### config.mk
export PLATFORM = asap7
export DESIGN_NAME = text_buffer_writer
export DESIGN_NICKNAME = d
export VERILOG_FILES = /design/src/rtl/text_buffer_writer.sv
export SDC_FILE = /design/constraint.sdc
export NUM_CORES = 1
export LEC_CHECK = 0
export BUFFER_PORTS_ARGS = -buffer_cell BUFx2_ASAP7_75t_R
export CORE_UTILIZATION = 60
export CORNER = BC
export CTS_CLUSTER_DIAMETER = 40
export DETAILED_ROUTE_END_ITERATION = 8
export PLACE_DENSITY = 0.81
export RECOVER_POWER = 50
export SLEW_MARGIN = 25
export SYNTH_ARGS = -nofsm -noshare
export SYNTH_HDL_FRONTEND = slang
export SYNTH_SLANG_ARGS = --single-unit
### constraint.sdc
# times in ps, capacitances in fF
create_clock -name i_clock_core -period 270 [get_ports i_clock_core]
set_input_delay 13.5 -clock i_clock_core [delete_from_list [all_inputs] [get_ports i_clock_core]]
set_output_delay 13.5 -clock i_clock_core [all_outputs]
set_load 1 [all_outputs]
### src/rtl/text_buffer_writer.sv
// Host write engine for the HDMI console char/attr text RAM: cursor-addressed
// character writes, hardware line scrolling via a row offset, and full-buffer clear.
module text_buffer_writer #(
    parameter int COLS      = 80,
    parameter int ROWS      = 30,
    parameter int PHYS_ROWS = 64
) (
    input  logic        i_clock_core,
    input  logic        i_reset_n,
    input  logic        i_host_we,
    input  logic [2:0]  i_host_addr,
    input  logic [7:0]  i_host_wdata,
    output logic        o_busy,
    output logic        o_ram_we,
    output logic [12:0] o_ram_waddr,
    output logic [7:0]  o_ram_wchar,
    output logic [7:0]  o_ram_wattr,
    output logic [7:0]  o_row_offset
);

    // state  | meaning
    // IDLE   | accepting host register writes, BUSY low
    // SCROLL | blanking the row about to scroll into view, then bumping the offset
    // CLEAR  | blanking every physical row, then homing cursor and offset
    typedef enum logic [1:0] {ST_IDLE, ST_SCROLL, ST_CLEAR} state_t;

    localparam logic [7:0] L_COLS8    = 8'(COLS);
    localparam logic [7:0] L_ROWS8    = 8'(ROWS);
    localparam logic [6:0] L_LAST_COL = 7'(COLS - 1);
    localparam logic [4:0] L_LAST_ROW = 5'(ROWS - 1);
    localparam logic [6:0] L_END_COL  = 7'(COLS);
    localparam logic [6:0] L_END_ROW  = 7'(PHYS_ROWS);
    localparam logic [5:0] L_ROWS6    = 6'(ROWS);
    localparam logic [7:0] L_BLANK    = 8'h20;

    state_t      r_state, w_state_nxt;
    logic [6:0]  r_col, w_col_nxt;
    logic [4:0]  r_row, w_row_nxt;
    logic [7:0]  r_attr, w_attr_nxt;
    logic [5:0]  r_offset, w_offset_nxt;
    logic [6:0]  r_cnt_col, w_cnt_col_nxt;
    logic [6:0]  r_cnt_row, w_cnt_row_nxt;
    logic        r_busy, w_busy_nxt;
    logic        r_we, w_we_nxt;
    logic [12:0] r_waddr, w_waddr_nxt;
    logic [7:0]  r_wchar, w_wchar_nxt;
    logic [7:0]  r_wattr, w_wattr_nxt;

    logic [5:0]  w_phys_row;
    logic [5:0]  w_scroll_row;
    logic        w_start_scroll;
    logic        w_start_clear;

    assign w_phys_row   = {1'b0, r_row} + r_offset;
    // Row just below the visible window; wraps naturally in 6 bits.
    assign w_scroll_row = r_offset + L_ROWS6;

    always_comb begin
        w_state_nxt    = r_state;
        w_col_nxt      = r_col;
        w_row_nxt      = r_row;
        w_attr_nxt     = r_attr;
        w_offset_nxt   = r_offset;
        w_cnt_col_nxt  = r_cnt_col;
        w_cnt_row_nxt  = r_cnt_row;
        w_busy_nxt     = r_busy;
        w_we_nxt       = 1'b0;
        w_waddr_nxt    = r_waddr;
        w_wchar_nxt    = r_wchar;
        w_wattr_nxt    = r_wattr;
        w_start_scroll = 1'b0;
        w_start_clear  = 1'b0;

        case (r_state)
            ST_IDLE: begin
                if (i_host_we) begin
                    case (i_host_addr)
                        3'd0: w_col_nxt = (i_host_wdata < L_COLS8) ? i_host_wdata[6:0] : 7'd0;
                        3'd1: w_row_nxt = (i_host_wdata < L_ROWS8) ? i_host_wdata[4:0] : L_LAST_ROW;
                        3'd2: w_attr_nxt = i_host_wdata;
                        3'd3: begin
                            w_we_nxt    = 1'b1;
                            w_waddr_nxt = {w_phys_row, r_col};
                            w_wchar_nxt = i_host_wdata;
                            w_wattr_nxt = r_attr;
                            if (r_col != L_LAST_COL) begin
                                w_col_nxt = r_col + 7'd1;
                            end else begin
                                w_col_nxt = 7'd0;
                                if (r_row != L_LAST_ROW) w_row_nxt = r_row + 5'd1;
                                else                     w_start_scroll = 1'b1;
                            end
                        end
                        3'd4: begin
                            if (i_host_wdata[0]) begin
                                w_start_clear = 1'b1;
                            end else if (i_host_wdata[1]) begin
                                w_col_nxt = 7'd0;
                                if (r_row != L_LAST_ROW) w_row_nxt = r_row + 5'd1;
                                else                     w_start_scroll = 1'b1;
                            end
                        end
                        3'd5: w_offset_nxt = i_host_wdata[5:0];
                        default: ;
                    endcase
                end
                if (w_start_clear) begin
                    w_state_nxt   = ST_CLEAR;
                    w_busy_nxt    = 1'b1;
                    w_cnt_col_nxt = 7'd0;
                    w_cnt_row_nxt = 7'd0;
                end else if (w_start_scroll) begin
                    w_state_nxt   = ST_SCROLL;
                    w_busy_nxt    = 1'b1;
                    w_cnt_col_nxt = 7'd0;
                end
            end

            ST_SCROLL: begin
                if (r_cnt_col == L_END_COL) begin
                    // Offset moves only once the new row is fully blank.
                    w_offset_nxt = r_offset + 6'd1;
                    w_busy_nxt   = 1'b0;
                    w_state_nxt  = ST_IDLE;
                end else begin
                    w_we_nxt      = 1'b1;
                    w_waddr_nxt   = {w_scroll_row, r_cnt_col};
                    w_wchar_nxt   = L_BLANK;
                    w_wattr_nxt   = r_attr;
                    w_cnt_col_nxt = r_cnt_col + 7'd1;
                end
            end

            ST_CLEAR: begin
                if (r_cnt_row == L_END_ROW) begin
                    w_offset_nxt = 6'd0;
                    w_col_nxt    = 7'd0;
                    w_row_nxt    = 5'd0;
                    w_busy_nxt   = 1'b0;
                    w_state_nxt  = ST_IDLE;
                end else begin
                    w_we_nxt    = 1'b1;
                    w_waddr_nxt = {r_cnt_row[5:0], r_cnt_col};
                    w_wchar_nxt = L_BLANK;
                    w_wattr_nxt = r_attr;
                    if (r_cnt_col == L_LAST_COL) begin
                        w_cnt_col_nxt = 7'd0;
                        w_cnt_row_nxt = r_cnt_row + 7'd1;
                    end else begin
                        w_cnt_col_nxt = r_cnt_col + 7'd1;
                    end
                end
            end

            default: w_state_nxt = ST_IDLE;
        endcase
    end

    always_ff @(posedge i_clock_core or negedge i_reset_n) begin
        if (!i_reset_n) begin
            r_state   <= ST_IDLE;
            r_col     <= 7'd0;
            r_row     <= 5'd0;
            r_attr    <= 8'h0F;
            r_offset  <= 6'd0;
            r_cnt_col <= 7'd0;
            r_cnt_row <= 7'd0;
            r_busy    <= 1'b0;
            r_we      <= 1'b0;
            r_waddr   <= 13'd0;
            r_wchar   <= 8'd0;
            r_wattr   <= 8'd0;
        end else begin
            r_state   <= w_state_nxt;
            r_col     <= w_col_nxt;
            r_row     <= w_row_nxt;
            r_attr    <= w_attr_nxt;
            r_offset  <= w_offset_nxt;
            r_cnt_col <= w_cnt_col_nxt;
            r_cnt_row <= w_cnt_row_nxt;
            r_busy    <= w_busy_nxt;
            r_we      <= w_we_nxt;
            r_waddr   <= w_waddr_nxt;
            r_wchar   <= w_wchar_nxt;
            r_wattr   <= w_wattr_nxt;
        end
    end

    assign o_busy       = r_busy;
    assign o_ram_we     = r_we;
    assign o_ram_waddr  = r_waddr;
    assign o_ram_wchar  = r_wchar;
    assign o_ram_wattr  = r_wattr;
    assign o_row_offset = {2'b00, r_offset};

endmodule

==> results of run 1 <==
sequential cells by signal (all words and copies together), names as in the netlist:
signal,flops
o_ram_waddr,13
r_cnt_row,7
o_busy,1
o_ram_wattr,8
r_attr,8
r_col,7
r_row,5
r_offset,6
o_ram_we,1
o_ram_wchar,8
r_cnt_col,7
r_state,2
final cells by class:
| type | instances | area (um2) |
|---|---|---|
| clock buffer | 12 | 1.36 |
| clock inverter | 4 | 0.379 |
| fill | 581 | 29.1 |
| inverter | 71 | 3.12 |
| multi-input combinational | 322 | 33.6 |
| sequential | 73 | 27.7 |
| tap | 76 | 2.22 |
| tie | 75 | 3.28 |
| timing repair buffer | 95 | 7.30 |
per-stage QoR:
stage | hold slack, ps | cell area, um2 | std cells
after CTS | 0.385 | 78.8 | 725
final | 2.49 | 78.9 | 728
after detailed placement | 36.7 | 75.6 | 690
after floorplan | -12.3 | 70.4 | 575
after global placement | 36.2 | 75.6 | 690
after global routing | 0.274 | 78.9 | 728
per-layer routing:
metal	share of wire	global-route usage
M6	0	0
M5	0.034	0.0364
M3	0.51	0.242
M2	0.32	0.263
M4	0.13	0.0266
M7	0	0
critical path, stage by stage, from the launching register on:
cell and delay [ps]:
DFFASRHQNx1 47, AND3x1 19, AND5x1 37, OR2x2 26, AND3x2 25, INVx2 29, BUFx3 30, NAND2x1 9
OA21x2 17
kinds of logic (layout without fill, tap and decap cells):
group,count (synthesis),count (layout),synth area share
DFF,73,73,0.412
AOI/OAI and AO/OA,158,158,0.259
buffers and inverters,105,182,0.0874
xor gates and xnor gates,14,14,0.0334
other,2,75,0.00130
adders and majority gates,5,5,0.0108
and+or+nand+nor,145,145,0.197
report_power, final:
part	switching, mW	internal (mW)	leakage, nW
combinational	0.0378	0.0149	39.0
sequential	0.000201	0.297	8.64
clock	0.158	0.132	1.37
total	0.196	0.443	49.1
how the worst max path moves through the flow:
stage               slack (ps)         start              end
floorplan                   28  r_cnt_row[0]  o_ram_waddr[12]
global placement            28  r_cnt_row[0]   o_ram_wattr[6]
detailed placement          22  r_cnt_row[0]  o_ram_waddr[12]
CTS                         18  r_cnt_row[0]   o_ram_wattr[7]
global route                 9  r_cnt_row[0]   o_ram_wattr[6]
finish                      14  r_cnt_row[0]   o_ram_wattr[6]
cells in the mapped netlist, drive strengths merged, types with 6 or more instances:
cell,n,share of area
XNOR2,12,0.029
AND4,7,0.011
AOI21,10,0.017
AND2,13,0.017
NOR2,20,0.026
AND3,22,0.029
OAI22,9,0.020
OAI21,12,0.021
OA21,27,0.041
AOI22,6,0.013
OA211,17,0.030
AO21,52,0.068
NAND2,35,0.046
DFFASRHQN,73,0.41
INV,71,0.046
OR4,15,0.023
OR2,10,0.013
BUF,34,0.041
OR3,17,0.022
AO32,12,0.021
placed cells by master (no fill, tap or decap), types with 2 or more instances in the layout:
master and instances:
AND4x1 7, MAJx2 4, AO32x1 12, OR3x1 17, NOR2x1 20, OR2x2 10, OAI22x1 9, DFFASRHQNx1 73
BUFx2 82, AND2x2 13, XOR2x2 2, OA21x2 27, AND5x1 3, XNOR2x2 12, NAND2x1 35, AO221x1 3
AOI22x1 6, TIEHIx1 73, INVx5 3, AOI21x1 10, BUFx3 21, OR4x1 14, OA211x2 17, OAI21x1 12
AND3x1 21, INVx1 70, AO21x1 52, OA22x2 4, BUFx12 3, OR5x1 3, AO22x1 2, TIELOx1 2
what timing repair did:
item / in CTS / in global routing
hold endpoints to repair: 59 / 3
hold buffers: 19 / 3
setup buffers: 0 / 0
==> flow_metrics.tcl, run 1 <==
set metrics [dict create \
    vias 5418 \
    clk_latency_ps 49 \
    ys_types 39 \
    crit_path_start_kind "flop" \
    crit_required_ps 306 \
    rows 38 \
    hold_path_end "o_ram_wchar[6]" \
    clk_pin_slew_ps 29 \
    critPathMaxFanout 25 \
    finalSetupViolCount 0 \
    dieArea_um2 158 \
    syn_to_final_growth_pct 17.4 \
    grt_pass1_wl_mm 2.41 \
    synth.avg_cell_area_um2 0.134 \
    synth_flop_cell "DFFASRHQNx1" \
    drt_iter0_markers 150 \
    grt_pass1_vias 4851 \
    r2r_start "r_cnt_row[0]" \
    h-tree-depth 3 \
    fin_util 0.730 \
    maxSlewHeadroom 0.543 \
    cts-buffers-inserted 9 \
    setup_ws_ps 14.0 \
    finClkSkew_ps 4.98 \
    drive_gt1_frac 0.316 \
    r2r-end "o_ram_wattr[6]" \
    fp.dieH_um 12.6 \
    period_share 0.948 \
    yosysSeqAreaShare 0.412 \
    dp.final_hpwl_mm 1.08 \
    remaining_drc_errors 0 \
    wl_m3_um 783 \
    grt_usage 0.116 \
    max_freq_ghz 3.91 \
    outcome "completed" \
    cts_root_buf "BUFx2" \
    worst-setup-path-type "reg -> reg" \
    hold_start "i_host_wdata[6]" \
    wl_m4_um 192 \
    leakage_nw 49.1 \
    drtPass1Iterations 3 \
    drv_slew 0 \
    m2_length_um 493 \
    synth_cells 502 \
    overflow 0 \
    critPathArrivalTime_ps 292 \
    totalWireLength_mm 1.52 \
    routedWlPerCell_um 2.09 \
    powerDensity_mw_per_mm2 8100 \
    core-area_um2 108 \
    hp-class "in -> reg" \
    period_needed_ps 256 \
    viasPerCell 7.44 \
    vdd_drop_max_mv 5.76 \
    async_reset_ff_frac 1.00 \
    hold_viol_final 0 \
    cap_violations 0 \
    fin_nets 662 \
    cts_resized 0 \
    hold_depth 4 \
    clk_path_buf_depth 2 \
    rsz0062_at_grt "false" \
    max_slew.worst_pin.slew_ps 146 \
    grt_max_degree 38 \
    rrSetupSlack_ps 14 \
    reg2reg_depth 8 \
    die_w_um 12.6 \
    end_kind "flop" \
    clock-sinks 73 \
    synth_warnings 1 \
    syn_area_um2 67.2 \
    fin_total_pwr_mw 0.639 \
    synth-seq-cells 73 \
    dp_slack_ps 21.7 \
    ios 53 \
    tritoncts "built" \
    final_antenna_net_count 0 \
    numPortBuffers 50 \
    start_util 0.622 \
    setup_tns_ps 0 \
    gp_congestion 0.607 \
    n_antenna_cell 0 \
]
(Power assumes the default switching activity.)
==> run 2, diff against run 1 <==
Settings changed: ABC_AREA from default to 1, CORE_ASPECT_RATIO from default to 1.25, GPL_ROUTABILITY_DRIVEN from default to 1, PLACE_DENSITY 0.81 to 0.8.
==> run 2 against run 1 <==
Net effect:
- the run now ends with hold timing unresolved
- clock power increased by 7.2%
- setup slack worse by 3.0 ps
- area after synthesis is 11% higher
- final area is 7.9% higher
- register-to-register slack worse by 3 ps
- sequential power grew to 2.7 times the previous value
- combinational power rose to 26 times the previous value
- critical endpoint is now o_ram_waddr[12]
- largest cell class unchanged
==> flow_metrics.tcl, run 2 <==
set metrics [dict create \
    drv_slew 0 \
    maxSlewHeadroom 0.544 \
    synthTopCellsByCount "NAND2x1 (113), INVx1 (88), DFFASRHQNx1 (73)" \
    yosys.cell_count.top_type "NAND2x1" \
    hp-class "in -> async" \
    synth.avg_cell_area_um2 0.126 \
    cts_root_buf "BUFx4" \
    cts-buffers-inserted 9 \
    reg2reg_depth 8 \
    fp.dieH_um 14.4 \
    violations "hold timing" \
    viasPerCell 6.46 \
    cp_num_buf_inv 2 \
    placed_cells 782 \
    synth-seq-cells 73 \
    dp_slack_ps 11.7 \
    yosysSeqAreaShare 0.372 \
    wl_m4_um 161 \
    h-tree-depth 3 \
    fin_nets 737 \
    ys_types 37 \
    n_antenna_cell 0 \
    clk_latency_ps 48 \
    vdd_drop_max_mv 9.53 \
    powerDensity_mw_per_mm2 29100 \
    r2r-end "o_ram_waddr[12]" \
    end_kind "flop" \
    drt_iter0_markers 105 \
    final_cell_mix "NAND2x1 (113), INVx1 (88), DFFASRHQNx1 (73), TIEHIx1 (73), BUFx2 (72)" \
    clk_path_buf_depth 2 \
    cap_violations 0 \
    drive_gt1_frac 0.234 \
    final_common_cell "NAND2x1" \
    r2r_start "r_state[0]" \
    setup_tns_ps 0 \
    wl_m3_um 760 \
    gp_congestion 0.587 \
    max_slew.worst_pin.slew_ps 146 \
    fin_total_pwr_mw 2.47 \
    synth_cells 589 \
    leakage_nw 43.7 \
    totalWireLength_mm 1.43 \
    m2_length_um 475 \
    grt_pass1_wl_mm 2.35 \
    finClkSkew_ps 3.41 \
    clk_pin_slew_ps 18 \
    die_w_um 12.0 \
    outcome "finished with violations" \
    critPathMaxFanout 30 \
    period_share 0.959 \
    vias 5277 \
    overflow 0 \
    stdcell_area_um2 85.1 \
    synth_warnings 1 \
    crit_slowest_cell "DFFASRHQNx1" \
    tritoncts "built" \
    cp_cell_sequence "NAND2x2 -> INVx5 -> NAND2x2 -> NAND2x2 -> NOR2x2 -> BUFx3 -> NOR2x1 -> AOI21x1" \
    max_freq_ghz 3.86 \
    placed_cell_area_um2 81.8 \
    setup_ws_ps 11.0 \
    fin_hold_ws_ps -3.78 \
    dp.final_hpwl_mm 1.11 \
    final_antenna_net_count 0 \
    num-fill-cells 680 \
    rrSetupSlack_ps 11 \
    dieArea_um2 173 \
    synth.largest_area_cell "DFFASRHQNx1" \
    stdcell_count 817 \
    synth_flop_cell "DFFASRHQNx1" \
    syn_area_um2 74.4 \
    hold_viol_final 4 \
    async_reset_ff_frac 1.00 \
    drtPass1Iterations 4 \
    grt_usage 0.106 \
    cp_top_family "simple AND/OR/NAND/NOR gates" \
    period_needed_ps 259 \
    start_util 0.620 \
    ios 53 \
    worst-setup-path-type "reg -> reg" \
    fin_util 0.709 \
    clock-sinks 73 \
    core-area_um2 120 \
    finalSetupViolCount 0 \
    critPathArrivalTime_ps 292 \
    syn_to_final_growth_pct 14.4 \
    numPortBuffers 50 \
    remaining_drc_errors 0 \
    routedWlPerCell_um 1.76 \
    largest_reg_flops 13 \
    synth_area_leaders "DFFASRHQNx1 (37%), NAND2x1 (13%), OAI21x1 (8.0%), NOR2x1 (7.1%), AO21x1 (5.3%)" \
    rsz0062_at_grt "false" \
    crit_top_cell "NAND2x2" \
    critical_path.max_stage_delay_ps 66 \
    rows 45 \
    crit_required_ps 303 \
    crit_path_start_kind "flop" \
    grt_pass1_vias 4947 \
    synth_top_area_share 0.372 \
    grt_max_degree 39 \
]
-- run 2: worst reg2reg max path: cells and delay by family, from the launching register on --
family                 cells  stage delay (ps)
AND/OR/NAND/NOR            5              111
flip-flops                 1               66
AO/OA/AOI/OAI              1               11
buffers and inverters      2               58
-- run 2: worst max-delay path by stage --
| stage | slack (ps) | end | cells after the start | startpoint |
|---|---|---|---|---|
| floorplan | 61 | o_ram_waddr[1] | 9 | r_cnt_row[0] |
| global placement | 18 | o_ram_waddr[12] | 9 | r_state[1] |
| detailed placement | 12 | o_ram_waddr[11] | 9 | r_state[1] |
| CTS | 10 | o_ram_waddr[12] | 9 | r_state[1] |
| global route | 2 | o_ram_waddr[12] | 8 | r_state[0] |
| finish | 11 | o_ram_waddr[12] | 8 | r_state[0] |
-- run 2: report_power, final --
| part | total, mW | switching, mW | leakage (nW) | internal, mW |
|---|---|---|---|---|
| Sequential | 0.810 | 0.182 | 8.33 | 0.628 |
| Combinational | 1.35 | 0.730 | 33.8 | 0.623 |
| Clock | 0.311 | 0.150 | 1.54 | 0.161 |
-- run 2: cells by family after synthesis --
| kind of cell | after synthesis | share of synthesized area |
|---|---|---|
| AND/OR/NAND/NOR | 218 | 0.269 |
| AO/OA/AOI/OAI | 155 | 0.221 |
| buffers and inverters | 122 | 0.0951 |
| flip-flops | 73 | 0.372 |
| XOR/XNOR | 17 | 0.0367 |
| adder cells (fa/ha/maj) | 2 | 0.00451 |
| other | 2 | 0.00118 |
-- run 2: layout make-up --
class | count | area, um2 | share of cell area
multi-input combinational | 392 | 39.6 | 0.465
sequential | 73 | 27.7 | 0.325
timing repair buffer | 78 | 5.86 | 0.0689
inverter | 93 | 4.21 | 0.0495
tie | 75 | 3.28 | 0.0385
tap | 90 | 2.62 | 0.0308
clock buffer | 14 | 1.71 | 0.0200
clock inverter | 2 | 0.204 | 0.00240
-- run 2: per-layer routing --
metal  GRT usage  vias up  part of all wire
M7             0        -                 0
M4        0.0181       33              0.11
M6             0        0                 0
M1             -     2036                 -
M2         0.239     2893              0.33
M5        0.0309        0             0.024
M3         0.228      315              0.53
-- run 2: repair_timing --
action,in CTS,in global routing
setup buffers,0,1
hold endpoints to repair,53,0
setup endpoints to repair,0,2
gates resized for setup,0,0
hold buffers,18,0
==> run 3, diff against run 2 <==
==> constraint.sdc (replaced) <==
# times in ps, capacitances in fF
create_clock -name i_clock_core -period 270 [get_ports i_clock_core]
set_input_delay 40.5 -clock i_clock_core [delete_from_list [all_inputs] [get_ports i_clock_core]]
set_output_delay 40.5 -clock i_clock_core [all_outputs]
set_load 1 [all_outputs]
==> run 3 against run 2 <==
Net effect:
- the flow now finishes without violations
- clock skew is 0.82 ps higher
- non-clock buffer count is 16 lower
- flip-flop and latch count stayed put
- setup slack better by 4.3 ps
- via count is 0.42% lower
- largest power group unchanged
- highest routed layer unchanged
==> flow_metrics.tcl, run 3 (synthesis results as in run 2) <==
set metrics [dict create \
    drive_gt1_frac 0.217 \
    viasPerCell 6.56 \
    drv_slew 0 \
    dp_slack_ps 22.7 \
    finalSetupViolCount 0 \
    outcome "completed" \
    die_w_um 12.0 \
    drt_iter0_markers 111 \
    clock-sinks 73 \
    wl_m3_um 734 \
    vias 5255 \
    fin_nets 721 \
    remaining_drc_errors 0 \
    vdd_drop_max_mv 8.40 \
    dp.final_hpwl_mm 1.12 \
    setup_ws_ps 15.3 \
    postCtsSetupBuffers 0 \
    r2r-end "o_ram_waddr[12]" \
    period_needed_ps 255 \
    crit_required_ps 304 \
    worst-setup-path-type "reg -> reg" \
    h-tree-depth 3 \
    final_antenna_net_count 0 \
    finClkSkew_ps 4.23 \
    crit_path_start_kind "flop" \
    critPathMaxFanout 23 \
    clk_latency_ps 49 \
    fin_total_pwr_mw 2.42 \
    clk_pin_slew_ps 19 \
    fin_hold_ws_ps 6.58 \
    powerDensity_mw_per_mm2 29000 \
    grt_max_degree 37 \
    m2_length_um 501 \
    reg2reg_depth 9 \
    cap_violations 0 \
    fp.dieH_um 14.4 \
    ios 53 \
    final_common_cell "NAND2x1" \
    setup_tns_ps 0 \
    clk_path_buf_depth 2 \
    cts_root_buf "BUFx4" \
    end_kind "flop" \
    tritoncts "built" \
    rrSetupSlack_ps 15 \
    totalWireLength_mm 1.42 \
    ctsHoldBuffers 0 \
    start_util 0.620 \
    cts_resized 0 \
    core-area_um2 120 \
    maxSlewHeadroom 0.601 \
    drtPass1Iterations 4 \
    cts-buffers-inserted 9 \
    grt_pass1_wl_mm 2.32 \
    grt_pass1_vias 4946 \
    r2r_start "r_state[1]" \
    leakage_nw 42.6 \
    critPathArrivalTime_ps 289 \
    max_slew.worst_pin.slew_ps 128 \
    period_share 0.943 \
    hp-class "in -> async" \
    routedWlPerCell_um 1.77 \
    gp_congestion 0.596 \
    rsz0062_at_grt "false" \
    overflow 0 \
    rows 45 \
    crit_start "r_state[1]" \
    syn_to_final_growth_pct 12.4 \
    n_antenna_cell 0 \
    max_freq_ghz 3.93 \
    numPortBuffers 50 \
    largest_reg_flops 13 \
    final_cell_mix "NAND2x1 (113), INVx1 (88), DFFASRHQNx1 (73), TIEHIx1 (73), NOR2x1 (60)" \
    wl_m4_um 138 \
    grt_usage 0.105 \
    dieArea_um2 173 \
    hold_viol_final 0 \
]
## run 3: how the worst max path moves through the flow
stage                 endpoint  slack, ps
2_1_floorplan   o_ram_waddr[1]         61
3_3_place_gp   o_ram_waddr[12]         28
3_5_place_dp       r_offset[4]         23
4_1_cts        o_ram_waddr[12]         20
5_1_grt        o_ram_waddr[12]         10
6_report       o_ram_waddr[12]         15
## run 3: cell type report
type	count	area [um2]
tap	90	2.62
clock buffer	10	0.991
clock inverter	6	0.496
inverter	93	4.21
fill	650	36.5
multi-input combinational	392	39.6
sequential	73	27.7
timing repair buffer	62	4.78
tie	75	3.28
## run 3: worst max-delay path: stages (launching register included)
cell and delay [ps]:
DFFASRHQNx1 67, INVx4 16, NAND2x2 21, INVx5 23, NAND2x2 12, NAND2x2 17
NOR2x2 18, BUFx6f 23, AND2x2 24, AOI21x1 8
## run 3: routing by layer
metal / part of all wire / GRT usage / vias to the layer above
M6: 0 / 0 / 0
M5: 0.030 / 0.0316 / 0
M2: 0.35 / 0.242 / 2899
M1: - / - / 2004
M7: 0 / 0 / -
M4: 0.097 / 0.0197 / 50
M3: 0.52 / 0.218 / 302
## run 3: through the flow
step | utilization | cells | instance area (um2)
floorplan | - | 662 | 77.6
global placement | 0.684 | 785 | 82.2
detailed placement | 0.684 | 785 | 82.2
CTS | 0.697 | 801 | 83.6
global route | 0.696 | 801 | 83.6
finish | 0.696 | 801 | 83.6
## run 3: where the power goes
| part | switching, mW | total (mW) | internal, mW |
|---|---|---|---|
| sequential | 0.184 | 0.812 | 0.628 |
| combinational | 0.732 | 1.36 | 0.624 |
| clock | 0.158 | 0.256 | 0.0980 |
